Note: the PDK is modified. The flow below ran on ASAP7 with modified .lib files, in which the cells' delays, pin capacitances and power were randomly rescaled. The results are therefore not those of the original ASAP7. The other PDK files (.lef, .gds, wire RC) are unchanged.

## config.mk

```make
export PLATFORM = asap7
export DESIGN_NAME = uart_tx_param
export DESIGN_NICKNAME = d
export VERILOG_FILES = /design/src/rtl/uart_tx_param.sv
export SDC_FILE = /design/constraint.sdc
export NUM_CORES = 1
export LEC_CHECK = 0
export BC_NLDM_LIB_FILES = /design/modified/asap7sc7p5t_AO_RVT_FF_nldm_211120.lib /design/modified/asap7sc7p5t_INVBUF_RVT_FF_nldm_220122.lib /design/modified/asap7sc7p5t_OA_RVT_FF_nldm_211120.lib /design/modified/asap7sc7p5t_SIMPLE_RVT_FF_nldm_211120.lib /design/modified/asap7sc7p5t_SEQ_RVT_FF_nldm_220123.lib
export BUFFER_PORTS_ARGS = -buffer_cell BUFx2_ASAP7_75t_R
export CORE_MARGIN = 1
export CORE_UTILIZATION = 55
export CORNER = BC
export CTS_CLUSTER_SIZE = 20
export DETAILED_ROUTE_END_ITERATION = 12
export PLACE_DENSITY = 0.77
export SLEW_MARGIN = 20
export SYNTH_ARGS = -nofsm -noshare
export SYNTH_HDL_FRONTEND = slang
export SYNTH_SLANG_ARGS = --single-unit
```

## constraint.sdc

```tcl
# times in ps, capacitances in fF
create_clock -name clk -period 350 [get_ports clk]
set_clock_uncertainty 20 [all_clocks]
set_input_delay 70 -clock clk [delete_from_list [all_inputs] [get_ports clk]]
set_output_delay 70 -clock clk [all_outputs]
set_load 5 [all_outputs]
```

## src/rtl/uart_tx_param.sv

```systemverilog
// Parametrised UART transmitter.
// Frame layout: start bit (0), DATA_W data bits LSB first, optional parity bit,
// then STOP_BITS stop bits (1). Each bit lasts CLKS_PER_BIT enabled clocks.
//
// Handshake: a word is accepted on a rising clk edge when tx_valid, tx_ready
// and en are all high. tx_ready is high only in IDLE with en high; tx_valid
// and tx_data are don't-care at every other time (no queuing).
//
// en low freezes every register, so bit timing resumes exactly where it
// stopped. tx_ready and done are masked by en so that no handshake is offered
// and no completion is reported while frozen.
module uart_tx_param #(
  parameter int DATA_W       = 8,
  parameter int CLKS_PER_BIT = 16,
  parameter int PARITY       = 0,
  parameter int STOP_BITS    = 1
) (
  input  logic              clk,
  input  logic              rst_,
  input  logic              en,
  input  logic              tx_valid,
  input  logic [DATA_W-1:0] tx_data,
  output logic              tx_ready,
  output logic              txd,
  output logic              busy,
  output logic              done
);

  if (DATA_W < 5 || DATA_W > 9 || CLKS_PER_BIT < 2 || PARITY < 0 || PARITY > 2 ||
      STOP_BITS < 1 || STOP_BITS > 2) begin : g_bad_params
    $error("uart_tx_param: illegal parameter value");
  end

  localparam int BW = $clog2(CLKS_PER_BIT);
  localparam logic [BW-1:0] BAUD_LAST = BW'(CLKS_PER_BIT - 1);
  // done is registered, so it is set on the edge entering the final cycle
  localparam logic [BW-1:0] BAUD_PRE  = BW'(CLKS_PER_BIT - 2);
  localparam logic [3:0]    DATA_LAST = 4'(DATA_W - 1);
  localparam logic [3:0]    STOP_LAST = 4'(STOP_BITS - 1);
  localparam logic          ODD_PAR   = (PARITY == 2);

  typedef enum logic [2:0] {
    S_IDLE   = 3'd0,
    S_START  = 3'd1,
    S_DATA   = 3'd2,
    S_PARITY = 3'd3,
    S_STOP   = 3'd4
  } state_t;

  state_t            state_q, state_d;
  logic [BW-1:0]     baud_q, baud_d;
  logic [3:0]        bit_q, bit_d;
  logic [DATA_W-1:0] shift_q, shift_d;
  logic              par_q, par_d;
  logic              txd_q, txd_d;
  logic              busy_q, busy_d;
  logic              ready_q, ready_d;
  logic              done_q, done_d;
  logic              baud_last;

  assign baud_last = (baud_q == BAUD_LAST);

  // State register and all registered outputs; reset forces an idle line.
  always_ff @(posedge clk or negedge rst_) begin
    if (!rst_) begin
      state_q <= S_IDLE;
      baud_q  <= '0;
      bit_q   <= '0;
      shift_q <= '0;
      par_q   <= 1'b0;
      txd_q   <= 1'b1;
      busy_q  <= 1'b0;
      ready_q <= 1'b1;
      done_q  <= 1'b0;
    end else begin
      state_q <= state_d;
      baud_q  <= baud_d;
      bit_q   <= bit_d;
      shift_q <= shift_d;
      par_q   <= par_d;
      txd_q   <= txd_d;
      busy_q  <= busy_d;
      ready_q <= ready_d;
      done_q  <= done_d;
    end
  end

  // Next-state and next-output logic; everything holds while en is low.
  always_comb begin
    state_d = state_q;
    baud_d  = baud_q;
    bit_d   = bit_q;
    shift_d = shift_q;
    par_d   = par_q;
    txd_d   = txd_q;
    busy_d  = busy_q;
    ready_d = ready_q;
    done_d  = done_q;
    if (en) begin
      done_d = 1'b0;
      if (state_q != S_IDLE) begin
        baud_d = baud_last ? '0 : baud_q + BW'(1);
      end
      case (state_q)
        S_IDLE: begin
          if (tx_valid && ready_q) begin
            shift_d = tx_data;
            // parity is frozen from the accepted word, not from live tx_data
            par_d   = (^tx_data) ^ ODD_PAR;
            state_d = S_START;
            txd_d   = 1'b0;
            busy_d  = 1'b1;
            ready_d = 1'b0;
            baud_d  = '0;
            bit_d   = '0;
          end
        end
        S_START: begin
          if (baud_last) begin
            state_d = S_DATA;
            txd_d   = shift_q[0];
          end
        end
        S_DATA: begin
          if (baud_last) begin
            shift_d = {1'b0, shift_q[DATA_W-1:1]};
            if (bit_q == DATA_LAST) begin
              bit_d = '0;
              if (PARITY != 0) begin
                state_d = S_PARITY;
                txd_d   = par_q;
              end else begin
                state_d = S_STOP;
                txd_d   = 1'b1;
              end
            end else begin
              bit_d = bit_q + 4'd1;
              txd_d = shift_q[1];
            end
          end
        end
        S_PARITY: begin
          if (baud_last) begin
            state_d = S_STOP;
            txd_d   = 1'b1;
            bit_d   = '0;
          end
        end
        S_STOP: begin
          done_d = (bit_q == STOP_LAST) && (baud_q == BAUD_PRE);
          if (baud_last) begin
            if (bit_q == STOP_LAST) begin
              state_d = S_IDLE;
              busy_d  = 1'b0;
              ready_d = 1'b1;
              bit_d   = '0;
            end else begin
              bit_d = bit_q + 4'd1;
            end
          end
        end
        default: begin
          state_d = S_IDLE;
          txd_d   = 1'b1;
          busy_d  = 1'b0;
          ready_d = 1'b1;
        end
      endcase
    end
  end

  assign txd      = txd_q;
  assign busy     = busy_q;
  assign tx_ready = ready_q & en;
  assign done     = done_q & en;

endmodule

```

## asap7_excerpts/config.mk

```make
# Excerpt of asap7/config.mk
# The design's config.mk overrides what is set with ?=.
export DONT_USE_CELLS          = *x1p*_ASAP7* *xp*_ASAP7*
export DONT_USE_CELLS          += SDF* ICG*
export MIN_ROUTING_LAYER       ?= M2
export MIN_CLK_ROUTING_LAYER   ?= M4
export MAX_ROUTING_LAYER       ?= M7
```

## asap7_excerpts/tech.lef

```lef
# Excerpt of asap7/lef/asap7_tech_1x_201209.lef
LAYER M1
  TYPE ROUTING ;
  DIRECTION VERTICAL ;
  PITCH 0.036 ;
  WIDTH 0.018 ;
END M1
LAYER M2
  TYPE ROUTING ;
  DIRECTION HORIZONTAL ;
  WIDTH 0.018 ;
  PITCH 0.045 0.036 ;
END M2
LAYER M3
  TYPE ROUTING ;
  DIRECTION VERTICAL ;
  PITCH 0.036 ;
  WIDTH 0.018 ;
END M3
LAYER M4
  TYPE ROUTING ;
  DIRECTION HORIZONTAL ;
  PITCH 0.048 ;
  WIDTH 0.024 ;
END M4
LAYER M5
  TYPE ROUTING ;
  DIRECTION VERTICAL ;
  PITCH 0.048 ;
  WIDTH 0.024 ;
END M5
LAYER M6
  TYPE ROUTING ;
  DIRECTION HORIZONTAL ;
  PITCH 0.064 ;
  WIDTH 0.032 ;
END M6
LAYER M7
  TYPE ROUTING ;
  DIRECTION VERTICAL ;
  PITCH 0.064 ;
  WIDTH 0.032 ;
  TYPE ROUTING ;
  DIRECTION VERTICAL ;
END M7
# Excerpt of asap7/lef/asap7sc7p5t_28_R_1x_220121a.lef
SITE asap7sc7p5t
  CLASS CORE ;
  SIZE 0.054 BY 0.270 ;
END asap7sc7p5t
```

## asap7_excerpts/setRC.tcl

```tcl
# Excerpt of asap7/setRC.tcl
# kohm/um and fF/um, for estimates until the routed wires are extracted.
set_layer_rc -layer M2 -resistance 4.62311E-02 -capacitance 1.84542E-01
set_layer_rc -layer M3 -resistance 3.63251E-02 -capacitance 1.53955E-01
set_layer_rc -layer M4 -resistance 2.03083E-02 -capacitance 1.89434E-01
set_layer_rc -layer M5 -resistance 1.93005E-02 -capacitance 1.71593E-01
set_layer_rc -layer M6 -resistance 1.18619E-02 -capacitance 1.76146E-01
set_layer_rc -layer M7 -resistance 1.25311E-02 -capacitance 1.47030E-01
set_wire_rc -signal -resistance 3.23151E-02 -capacitance 1.73323E-01
set_wire_rc -clock -resistance 5.13971E-02 -capacitance 1.44549E-01
```

## asap7_excerpts/modified/cells.lib

```liberty
/* modified .lib: these are not the original PDK's values */
/* An excerpt, not the whole library; the values are the modified ones that the flow read. Cells:
   for some kinds of gate, the type with the most instances after synthesis of run 1. Some cells of
   the worst setup path after synthesis of run 1 are included. Some of that path's arcs have their
   delay table, with only the index points near the path's slews and loads. Of an arc's conditions,
   only those that set its delay on the path are kept. Further tables are examples, with their first
   few index points only. All files have the units and conditions of the first. Everything else is
   left out. */
/* /design/modified/asap7sc7p5t_AO_RVT_FF_nldm_211120.lib (modified) */
library (asap7sc7p5t_AO_RVT_FF_nldm_211120) {
  delay_model : table_lookup;
  capacitive_load_unit (1,ff);
  leakage_power_unit : "1pW";
  time_unit : "1ps";
  voltage_unit : "1V";
  nom_voltage : 0.77;
  lu_table_template (delay_template_7x7_x1) {
    variable_1 : input_net_transition;
    variable_2 : total_output_net_capacitance;
  }
  cell (AO21x1_ASAP7_75t_R) {
    area : 0.08748;
    leakage_power () {
      value : 55.7703;
    }
    pin (Y) {
      direction : output;
      function : "(A1 * A2) + (B)";
      timing () {
        related_pin : "A1";
        timing_sense : positive_unate;
        timing_type : combinational;
        cell_rise (delay_template_7x7_x1) {
          index_1 ("5, 10");
          index_2 ("0.72, 1.44");
          values ( \
            "15.3819, 18.2195", \
            "16.4771, 19.3194" \
          );
        }
      }
    }
    pin (A1) {
      direction : input;
      capacitance : 0.613808;
    }
    pin (A2) {
      direction : input;
      capacitance : 0.627831;
    }
    pin (B) {
      direction : input;
      capacitance : 0.628118;
    }
  }
}
/* /design/modified/asap7sc7p5t_INVBUF_RVT_FF_nldm_220122.lib (modified) */
library (asap7sc7p5t_INVBUF_RVT_FF_nldm_211120) {
  lu_table_template (delay_template_7x7_x1) {
    variable_1 : input_net_transition;
    variable_2 : total_output_net_capacitance;
  }
  cell (BUFx2_ASAP7_75t_R) {
    area : 0.0729;
    leakage_power () {
      value : 49.5778;
    }
    pin (Y) {
      direction : output;
      function : "A";
    }
    pin (A) {
      direction : input;
      capacitance : 0.559731;
    }
  }
  cell (BUFx3_ASAP7_75t_R) {
    area : 0.08748;
    pin (Y) {
      direction : output;
      function : "A";
      timing () {
        related_pin : "A";
        timing_sense : positive_unate;
        timing_type : combinational;
        cell_fall (delay_template_7x7_x1) {
          index_1 ("10, 20");
          index_2 ("2.88, 5.76");
          values ( \
            "19.559, 23.0002", \
            "23.4713, 26.9189" \
          );
        }
      }
    }
    pin (A) {
      direction : input;
      capacitance : 0.672708;
    }
  }
  cell (INVx1_ASAP7_75t_R) {
    area : 0.04374;
    leakage_power () {
      value : 26.7453;
    }
    pin (Y) {
      direction : output;
      function : "!A";
      timing () {
        related_pin : "A";
        timing_sense : negative_unate;
        timing_type : combinational;
        cell_rise (delay_template_7x7_x1) {
          index_1 ("5, 10, 20");
          index_2 ("0.72, 1.44, 2.88");
          values ( \
            "5.92027, 8.17137, 12.5794", \
            "7.60503, 10.0883, 14.4764", \
            "9.98929, 13.2878, 18.4854" \
          );
        }
      }
    }
    pin (A) {
      direction : input;
      capacitance : 0.594833;
    }
  }
}
/* /design/modified/asap7sc7p5t_OA_RVT_FF_nldm_211120.lib (modified) */
library (asap7sc7p5t_OA_RVT_FF_nldm_211120) {
  lu_table_template (delay_template_7x7_x1) {
    variable_1 : input_net_transition;
    variable_2 : total_output_net_capacitance;
  }
  power_lut_template (power_template_7x7_x1) {
    variable_1 : input_transition_time;
    variable_2 : total_output_net_capacitance;
  }
  cell (OA21x2_ASAP7_75t_R) {
    area : 0.10206;
    leakage_power () {
      value : 84.059;
    }
    pin (Y) {
      direction : output;
      function : "(A1 * B) + (A2 * B)";
      internal_power () {
        related_pin : "B";
        when : "(!A1 * A2)";
        rise_power (power_template_7x7_x1) {
          index_1 ("5, 10, 20");
          index_2 ("1.44, 2.88");
          values ( \
            "0.196779, 0.205885", \
            "0.191432, 0.199934", \
            "0.187122, 0.193206" \
          );
        }
      }
    }
    pin (A1) {
      direction : input;
      capacitance : 0.544154;
    }
    pin (A2) {
      direction : input;
      capacitance : 0.570671;
    }
    pin (B) {
      direction : input;
      capacitance : 0.559962;
    }
  }
  cell (OAI21x1_ASAP7_75t_R) {
    area : 0.11664;
    pin (Y) {
      direction : output;
      function : "(!A1 * !A2) + (!B)";
      timing () {
        related_pin : "B";
        timing_sense : negative_unate;
        timing_type : combinational;
        when : "(!A1 * A2)";
        cell_rise (delay_template_7x7_x1) {
          index_1 ("20, 40");
          index_2 ("0.72, 1.44, 2.88");
          values ( \
            "9.38651, 11.6089, 15.1439", \
            "12.337, 15.3591, 20.181" \
          );
        }
      }
    }
    pin (A1) {
      direction : input;
      capacitance : 1.0905;
    }
    pin (A2) {
      direction : input;
      capacitance : 0.94945;
    }
    pin (B) {
      direction : input;
      capacitance : 1.21342;
    }
  }
}
/* /design/modified/asap7sc7p5t_SIMPLE_RVT_FF_nldm_211120.lib (modified) */
library (asap7sc7p5t_SIMPLE_RVT_FF_nldm_250407) {
  lu_table_template (delay_template_7x7) {
    variable_1 : input_net_transition;
    variable_2 : total_output_net_capacitance;
  }
  power_lut_template (power_template_7x7) {
    variable_1 : input_transition_time;
    variable_2 : total_output_net_capacitance;
  }
  cell (AND2x2_ASAP7_75t_R) {
    area : 0.08748;
    cell_leakage_power : 47.5225;
    leakage_power () {
      value : 47.5225;
    }
    pin (Y) {
      direction : output;
      function : "(A * B)";
    }
    pin (A) {
      direction : input;
      capacitance : 0.458077;
    }
    pin (B) {
      direction : input;
      capacitance : 0.467379;
    }
  }
  cell (AND3x2_ASAP7_75t_R) {
    area : 0.10206;
    pin (Y) {
      direction : output;
      function : "(A * B * C)";
      timing () {
        related_pin : "C";
        timing_sense : positive_unate;
        timing_type : combinational;
        cell_fall (delay_template_7x7) {
          index_1 ("5, 10, 20");
          index_2 ("1.44, 2.88");
          values ( \
            "13.1338, 15.2737", \
            "14.8486, 16.9892", \
            "18.0464, 20.1897" \
          );
        }
      }
    }
    pin (A) {
      direction : input;
      capacitance : 0.529842;
    }
    pin (B) {
      direction : input;
      capacitance : 0.495991;
    }
    pin (C) {
      direction : input;
      capacitance : 0.52287;
    }
  }
  cell (NAND2x1_ASAP7_75t_R) {
    area : 0.08748;
    cell_leakage_power : 34.3207;
    leakage_power () {
      value : 34.3207;
    }
    pin (Y) {
      direction : output;
      function : "(!A) + (!B)";
      timing () {
        related_pin : "A";
        timing_sense : negative_unate;
        timing_type : combinational;
        cell_rise (delay_template_7x7) {
          index_1 ("5, 10");
          index_2 ("0.72, 1.44");
          values ( \
            "8.14269, 10.2451", \
            "9.86368, 11.9786" \
          );
        }
      }
      internal_power () {
        related_pin : "B";
        rise_power (power_template_7x7) {
          index_1 ("5, 10, 20");
          index_2 ("0.72, 1.44, 2.88");
          values ( \
            "0.32633, 0.356784, 0.384649", \
            "0.297632, 0.324054, 0.354787", \
            "0.287487, 0.303293, 0.324499" \
          );
        }
      }
    }
    pin (A) {
      direction : input;
      capacitance : 0.927923;
    }
    pin (B) {
      direction : input;
      capacitance : 0.929273;
    }
  }
  cell (NOR2x1_ASAP7_75t_R) {
    area : 0.08748;
    cell_leakage_power : 43.5793;
    leakage_power () {
      value : 43.5793;
    }
    pin (Y) {
      direction : output;
      function : "(!A * !B)";
      timing () {
        related_pin : "A";
        timing_sense : negative_unate;
        timing_type : combinational;
        cell_rise (delay_template_7x7) {
          index_1 ("5, 10, 20");
          index_2 ("0.72, 1.44, 2.88");
          values ( \
            "12.0814, 15.4451, 22.0239", \
            "14.2515, 17.7225, 24.3343", \
            "17.0472, 21.1856, 28.5324" \
          );
        }
      }
    }
    pin (A) {
      direction : input;
      capacitance : 1.28554;
    }
    pin (B) {
      direction : input;
      capacitance : 1.30294;
    }
  }
  cell (OR4x1_ASAP7_75t_R) {
    area : 0.10206;
    cell_leakage_power : 42.3399;
    leakage_power () {
      value : 42.3399;
    }
    pin (Y) {
      direction : output;
      function : "(A) + (B) + (C) + (D)";
      timing () {
        related_pin : "B";
        timing_sense : positive_unate;
        timing_type : combinational;
        cell_fall (delay_template_7x7) {
          index_1 ("20, 40");
          index_2 ("0.72, 1.44");
          values ( \
            "42.3854, 46.9173", \
            "48.4682, 53.1765" \
          );
        }
      }
    }
    pin (A) {
      direction : input;
      capacitance : 0.545252;
    }
    pin (B) {
      direction : input;
      capacitance : 0.509325;
    }
    pin (C) {
      direction : input;
      capacitance : 0.508237;
    }
    pin (D) {
      direction : input;
      capacitance : 0.523268;
    }
  }
  cell (TIEHIx1_ASAP7_75t_R) {
    area : 0.04374;
    cell_leakage_power : 0.389181;
    leakage_power () {
      value : 0.389181;
    }
    pin (H) {
      direction : output;
      function : "1";
    }
  }
}
/* /design/modified/asap7sc7p5t_SEQ_RVT_FF_nldm_220123.lib (modified) */
library (asap7sc7p5t_SEQ_RVT_FF_nldm_220123) {
  lu_table_template (delay_template_7x7) {
    variable_1 : input_net_transition;
    variable_2 : total_output_net_capacitance;
  }
  power_lut_template (passive_power_template_7x1) {
    variable_1 : input_transition_time;
  }
  cell (DFFASRHQNx1_ASAP7_75t_R) {
    area : 0.37908;
    leakage_power () {
      value : 137.283;
    }
    pin (QN) {
      direction : output;
      function : "IQN";
      timing () {
        related_pin : "CLK";
        timing_sense : non_unate;
        timing_type : rising_edge;
        cell_fall (delay_template_7x7) {
          index_1 ("5, 10");
          index_2 ("1.44, 2.88, 5.76");
          values ( \
            "50.9553, 58.9133, 71.0513", \
            "52.8922, 60.8511, 72.9854" \
          );
        }
      }
    }
    pin (CLK) {
      direction : input;
      capacitance : 0.518247;
      internal_power () {
        when : "(!D * !RESETN * !SETN * !QN)";
        rise_power (passive_power_template_7x1) {
          index_1 ("5, 10");
          values ( \
            "0.24084, 0.237355" \
          );
        }
      }
    }
    pin (D) {
      direction : input;
      capacitance : 0.642132;
    }
    pin (RESETN) {
      direction : input;
      capacitance : 0.826996;
    }
    pin (SETN) {
      direction : input;
      capacitance : 1.19939;
    }
    ff (IQN,IQNN) {
      clear : "!SETN";
      clocked_on : "CLK";
      next_state : "!D";
      preset : "!RESETN";
    }
  }
}
```

Results with the modified .lib:
Use of the excerpt's cells after synthesis of run 1:

Cells by type
* DFFASRHQNx1: number 23, total area 8.719 um^2
* NAND2x1: number 19, total area 1.662 um^2
* INVx1: number 19, total area 0.831 um^2
* OA21x2: number 18, total area 1.837 um^2
* AO21x1: number 11, total area 0.962 um^2
* AND2x2: number 7, total area 0.612 um^2
* NOR2x1: number 7, total area 0.612 um^2
* OR4x1: number 6, total area 0.612 um^2
* OAI21x1: number 5, total area 0.583 um^2
* BUFx2: number 4, total area 0.292 um^2
* BUFx3: number 3, total area 0.262 um^2
* AND3x2: number 1, total area 0.102 um^2
* TIEHIx1: number 1, total area 0.044 um^2
* other types (14): number 35, total area 3.776 um^2
* all cells: number 159, total area 20.908 um^2

Cell delays on the worst setup path before layout of run 1:

No wires, ideal clock.

* path type: flip-flop to flip-flop
* clock arrival at the launching flip-flop: 0.0 ps

Arc by arc
* DFFASRHQNx1: timing arc CLK -> QN, transitions rise -> fall, slew at the input 0.0 ps, fanout 6, load 3.91 fF, cell delay 61.3 ps
* OR4x1: timing arc B -> Y, transitions fall -> fall, slew at the input 40.0 ps, fanout 1, load 0.67 fF, cell delay 48.1 ps
* BUFx3: timing arc A -> Y, transitions fall -> fall, slew at the input 16.3 ps, fanout 9, load 5.42 fF, cell delay 25.1 ps
* OR4x1: timing arc C -> Y, transitions fall -> fall, slew at the input 15.7 ps, fanout 1, load 0.51 fF, cell delay 41.2 ps
* AND3x2: timing arc C -> Y, transitions fall -> fall, slew at the input 14.4 ps, fanout 1, load 1.29 fF, cell delay 16.0 ps
* BUFx6f: timing arc A -> Y, transitions fall -> fall, slew at the input 6.4 ps, fanout 7, load 6.35 fF, cell delay 17.8 ps
* OR5x1: timing arc D -> Y, transitions fall -> fall, slew at the input 11.2 ps, fanout 1, load 1.21 fF, cell delay 54.2 ps
* OAI21x1: timing arc B -> Y, transitions fall -> rise, slew at the input 22.6 ps, fanout 1, load 0.64 fF, cell delay 9.5 ps

* arrival time: 273.3 ps
* required time: 310.2 ps
* path slack: 36.9 ps

Results with the modified .lib:
==> results.json, run 1 <==
{
  "post-route-drc-count": 0,
  "cp_slowest_stage_delay_ps": 91,
  "routed_via_density": 6.369,
  "yosysSeqAreaShare_pct": 41.70,
  "fin_crit_sh_pct": 87.39,
  "fin_cells": 241,
  "grt_pass1_wl_um": 645,
  "cts_tree": "built",
  "p_leak_nw": 7.746,
  "first_pass_iters": 3,
  "maxSlewHeadroom_pct": 68.88,
  "grt_max_degree": 24,
  "m4_length_um": 26,
  "yosys.area.top_type": "DFFASRHQNx1",
  "worst_slew_pin_slew_ps": 99.58,
  "layout.nets": 210,
  "final.min_clock_period_ps": 305.9,
  "netlist_instances": 159,
  "drive_gt1_share_pct": 28.93,
  "vdd.ir_drop.worst_mv": 5.221,
  "cp.arrival_ps": 319,
  "status": "finished, final reports clean",
  "syn-cell-area_um2": 20.91,
  "netlist_top_cells_area": "DFFASRHQNx1, OA21x2, NAND2x1",
  "max_freq_mhz": 3269,
  "crit_required_ps": 363,
  "port_buffers": 15,
  "ioPinCount": 16,
  "wl_um": 385,
  "rsz0062_at_grt": "no",
  "chipHeight_um": 8.165,
  "post-cts-setup-buffers": 0,
  "postSynthAreaPerCell_um2": 0.1315,
  "wl_m2_um": 136,
  "grt_pass1_vias": 1506,
  "ys_seq_elements": 23,
  "core.rowCount": 22,
  "cts.clk_slew.worst_paths_ps": 38,
  "slowest_stage": "DFFASRHQNx1",
  "cp_num_buf_inv": 0,
  "ant_nets": 0,
  "busiest_layer": "M3",
  "ctsLongestPathBuffers": 2,
  "vias": 1535,
  "hold_viol": 0,
  "htreeDepth": 1,
  "core_um2": 36.25,
  "slew_viol_final": 0,
  "use_m2_pct": 14.94,
  "drt_iter0_drc": 48,
  "cts_hold_buf": 0,
  "numCtsBuffers": 3,
  "path_cells": "NAND2x1 -> NOR2x1 -> OA21x2 -> OR3x1 -> AOI21x1",
  "dpl.hpwl_um": 292,
  "path_class": "flip-flop to flip-flop",
  "crit_family": "simple AND/OR/NAND/NOR gates",
  "setup-violations-final": 0,
  "cts.repair.resized": 0,
  "cts_root_buffer": "BUFx2",
  "numClockSinks": 23,
  "yosysUniqueCellTypes": 27,
  "path_max_fanout": 11,
  "insertedDiodeCount": 0,
  "maxCapViolCount": 0,
  "die_area_um2": 66.67,
  "dp_cells": 237,
  "routedWlPerCell_um": 1.598,
  "route.m3.wl_um": 214,
  "die_w_um": 8.165,
  "insertion_delay_ps": 46,
  "yosys.area.top_type_share_pct": 41.70,
  "crit_path_end_kind": "flip-flop",
  "start_util_pct": 57.68,
  "p_per_area_mw_per_mm2": 19270,
  "grt.m4_usage_pct": 1.672,
  "hold_path.class": "input port to async pin",
  "gr-usage-m3_pct": 17.51,
  "startpoint_type": "flip-flop",
  "ys_warn_count": 1,
  "grt_overflow": 0,
  "gp_congestion": 0.4963,
  "grt.total_usage_pct": 7.392,
  "area_growth_pct": 16.11,
  "fin_tns_setup_ps": 0
}
-- power breakdown --
part / leakage [nW] / internal (mW) / switching (mW) / total (mW)
Clock: 0.0992 / 0.0189 / 0.0307 / 0.0496
Sequential: 1.92 / 0.111 / 0.0479 / 0.158
Combinational: 5.72 / 0.141 / 0.119 / 0.260
-- worst register-to-register path: stages (launching register included) --
cell and delay [ps]:
DFFASRHQNx1 91, NAND2x1 40, NOR2x1 53, OA21x2 35, OR3x1 40, AOI21x1 14
-- synth_stat cells --
master / count
BUFx6f: 1
AND3x1: 4
NOR2x1: 7
AO32x1: 1
OR5x1: 1
AND5x1: 1
AND2x2: 7
AO21x1: 11
AO22x1: 1
OA211x2: 2
AND3x2: 1
TIEHIx1: 1
OAI22x1: 1
OA21x2: 18
OR3x1: 6
OR2x2: 4
INVx1: 19
DFFASRHQNx1: 23
OAI21x1: 5
NAND2x1: 19
BUFx2: 4
AO33x2: 1
NOR3x1: 1
OR4x1: 6
AOI21x1: 8
BUFx3: 3
AND4x1: 3
-- kinds of logic (layout without fill, tap and decap cells) --
kind of cell | Yosys count | in the layout | synth area share [%]
other | 1 | 23 | 0.2092
buffers and inverters | 27 | 43 | 7.322
AND/OR/NAND/NOR | 60 | 60 | 26.43
flip-flops | 23 | 23 | 41.70
AO/OA/AOI/OAI | 48 | 48 | 24.34
-- layout by cell type (no fill, tap or decap), drive strengths merged --
cell type  count
AND5           1
AND3           5
TIEHI         23
OR5            1
OR3            6
OAI21          5
INV           19
NOR3           1
NOR2           7
OAI22          1
AND4           3
AO32           1
AO33           1
OR2            4
AO22           1
AND2           7
OA21          18
OA211          2
BUF           24
OR4            6
AOI21          8
NAND2         19
AO21          11
DFFASRHQN     23
-- sequential cells by signal, summed over array words and instances, names as in the netlist --
register	count
shift_q	8
baud_q	4
bit_q	4
state_q	3
busy	1
done_q	1
ready_q	1
txd	1
-- path summary, 6_finish.rpt --
kind | depth (start not counted) | to | slack, ps | from
max reg2reg | 5 | ready_q$_DFFE_PN1P_ | 44 | state_q[1]$_DFFE_PN0P_
min | 1 | state_q[0]$_DFFE_PN0P_ | 7 | rst_
min reg2reg | 1 | bit_q[3]$_DFFE_PN0P_ | 31 | bit_q[3]$_DFFE_PN0P_
max | 5 | ready_q$_DFFE_PN1P_ | 44 | state_q[1]$_DFFE_PN0P_
min in group clk | 3 | shift_q[7]$_DFFE_PN0P_ | 29 | tx_data[7]
max in group asynchronous | 1 | txd$_DFFE_PN1P_ | 246 | rst_
-- layout make-up --
type / instances / area [µm²]
clock buffer: 4 / 0.2916
sequential: 23 / 8.719
multi-input combinational: 108 / 10.61
inverter: 19 / 0.8311
timing repair buffer: 20 / 1.531
fill: 230 / 11.97
tie: 23 / 1.006
tap: 44 / 1.283
-- metal layers --
layer  part of all wire (%)  up-vias
M3                       56       77
M6                        0        0
M1                        -      594
M5                      1.8        0
M7                        0        -
M2                       35      857
M4                      6.8        7
-- metrics by stage --
step | util (%) | instance area (µm²) | hold WS (ps) | total power, mW | setup slack (ps)
global route | 66.98 | 24.28 | 7.862 | 0.4852 | 36.16
CTS | 66.98 | 24.28 | 9.010 | 0.4672 | 45.78
global placement | 66.17 | 23.98 | 30.06 | 0.4132 | 53.72
detailed placement | 66.17 | 23.98 | 30.51 | 0.4178 | 50.64
finish | 66.98 | 24.28 | 7.272 | 0.4679 | 44.13
floorplan | - | 21.87 | 17.50 | 0.3843 | 36.87
No activity file was read; power rests on OpenSTA's default activity.
==> run 2, diff against run 1 <==
REMOVE_ABC_BUFFERS = 1   (was default)
Results with the modified .lib:
==> run 2 against run 1 <==
Worst setup slack worse by 22 ps. Count of clock-buffer cells in the layout down 1. Critical path depth unchanged. Fmax down 6.7%. Sequential power about the same. Sequential cell count unchanged. Clock power down 3%. Wire length down 9.1%. Non-clock buffer count down 1. Final cell count down 0.41%. First-iteration DRC count down 38%. Hold slack about the same. Critical path type unchanged. Largest power group unchanged.
==> results.json, run 2 (synthesis gave the netlist of run 1 again) <==
{
  "seq_area_um2": 8.719,
  "largest_reg_flops": 8,
  "startpoint_type": "flip-flop",
  "r2r_cells": 5,
  "hold_path.class": "input port to async pin",
  "grt_pass1_wl_um": 601,
  "ant_nets": 0,
  "p_leak_nw": 7.659,
  "cts.repair.resized": 0,
  "grt.total_usage_pct": 6.881,
  "path_max_fanout": 9,
  "post-cts-setup-buffers": 0,
  "cts_tree": "built",
  "vdd.ir_drop.worst_mv": 4.250,
  "setup-violations-final": 0,
  "area_growth_pct": 15.69,
  "numCtsBuffers": 3,
  "drive_gt1_share_pct": 28.57,
  "worst_slew_pin_slew_ps": 99.16,
  "top_regs": "shift_q: 8 flops, baud_q: 4 flops, bit_q: 4 flops",
  "crit_path_end_kind": "flip-flop",
  "vias": 1494,
  "fin_crit_sh_pct": 93.71,
  "fin_cells": 240,
  "port_buffers": 15,
  "die_w_um": 8.165,
  "layout.nets": 209,
  "dpl.hpwl_um": 268.9,
  "cts.clk_slew.worst_paths_ps": 37,
  "grt_max_degree": 24,
  "maxSlewHeadroom_pct": 69.01,
  "insertedDiodeCount": 0,
  "post-route-drc-count": 0,
  "grt_pass1_vias": 1428,
  "insertion_delay_ps": 47,
  "top_register": "shift_q",
  "rsz0062_at_grt": "no",
  "maxCapViolCount": 0,
  "multiInputGateArea_um2": 10.61,
  "numClockSinks": 23,
  "p_per_area_mw_per_mm2": 19200,
  "start_util_pct": 57.68,
  "wl_um": 350,
  "die_area_um2": 66.67,
  "grt_overflow": 0,
  "routedWlPerCell_um": 1.458,
  "gp_congestion": 0.4855,
  "ctsLongestPathBuffers": 2,
  "fillCellCount": 208,
  "cts_root_buffer": "BUFx2",
  "ioPinCount": 16,
  "status": "finished, final reports clean",
  "crit_required_ps": 363,
  "core_um2": 36.25,
  "final_cell_mix": "DFFASRHQNx1, TIEHIx1, INVx1, NAND2x1",
  "drt_iter0_drc": 30,
  "max_freq_mhz": 3049,
  "dp_cells": 236,
  "busiest_layer": "M2",
  "routed_via_density": 6.225,
  "stdcell_area_um2": 24.19,
  "htreeDepth": 1,
  "gr-usage-m3_pct": 13.72,
  "r2r_start": "baud_q[1]$_DFFE_PN0P_",
  "grt.m4_usage_pct": 1.610,
  "first_pass_iters": 2,
  "r2r-end": "bit_q[3]$_DFFE_PN0P_",
  "cp.arrival_ps": 341,
  "fin_tns_setup_ps": 0,
  "slew_viol_final": 0,
  "core.rowCount": 22,
  "r2r_setup_slack_ps": 22,
  "use_m2_pct": 15.55,
  "final.min_clock_period_ps": 328.0,
  "hold_viol": 0,
  "cts_hold_buf": 0,
  "path_class": "flip-flop to flip-flop",
  "place_area_um2": 23.90,
  "chipHeight_um": 8.165
}
==> run 2: changes by cell type in the layout (fill, tap and decap cells not counted), sizes merged <==
cell and delta:
BUF -2, INV +1
==> run 2: layer usage <==
metal / share of wire [%] / routed length [µm] / up-vias
M1: - / - / 592
M2: 41 / 142 / 812
M3: 49 / 171 / 75
M4: 6.6 / 23 / 15
M5: 3.7 / 13 / 0
M6: 0 / 0 / 0
M7: 0 / 0 / -
==> run 2: cell type report <==
type | instances | share of cell area (%)
tie cells | 23 | 4.159
clock inverters | 1 | 0.3014
inverters | 19 | 3.436
clock buffers | 3 | 0.9042
multi-input cells | 108 | 43.88
flip-flops and latches | 23 | 36.05
repair buffers | 19 | 5.967
well taps | 44 | 5.304
==> run 2: through the flow <==
stage               setup slack (ps)  hold slack [ps]  power [mW]  util (%)
floorplan                      19.46            17.50      0.3772         -
global placement               34.02            30.15      0.4123     65.93
detailed placement             28.00            30.44      0.4168     65.93
CTS                            23.06            7.674      0.4657     66.73
global route                   13.60            7.438      0.4825     66.73
finish                         22.03            7.227      0.4643     66.73
==> run 2: worst max-delay path: stages (launching register included) <==
cell         delay (ps)
DFFASRHQNx1          72
OR4x1                76
OR4x1                52
AND3x2               24
OR5x1                58
OAI21x1              10
==> run 2: how the worst max path moves through the flow <==
stage | start | endpoint | slack (ps) | cells after the start
after global routing | baud_q[1]$_DFFE_PN0P_ | bit_q[3]$_DFFE_PN0P_ | 14 | 5
after CTS | baud_q[1]$_DFFE_PN0P_ | bit_q[3]$_DFFE_PN0P_ | 23 | 5
after global placement | baud_q[1]$_DFFE_PN0P_ | bit_q[3]$_DFFE_PN0P_ | 34 | 5
after floorplan | state_q[2]$_DFFE_PN0P_ | state_q[2]$_DFFE_PN0P_ | 19 | 5
final | baud_q[1]$_DFFE_PN0P_ | bit_q[3]$_DFFE_PN0P_ | 22 | 5
after detailed placement | baud_q[1]$_DFFE_PN0P_ | bit_q[3]$_DFFE_PN0P_ | 28 | 5
==> run 2: where the power goes <==
part / internal, mW / total, mW / switching (mW)
Sequential: 0.111 / 0.156 / 0.0455
Combinational: 0.141 / 0.260 / 0.118
Clock: 0.0168 / 0.0483 / 0.0314
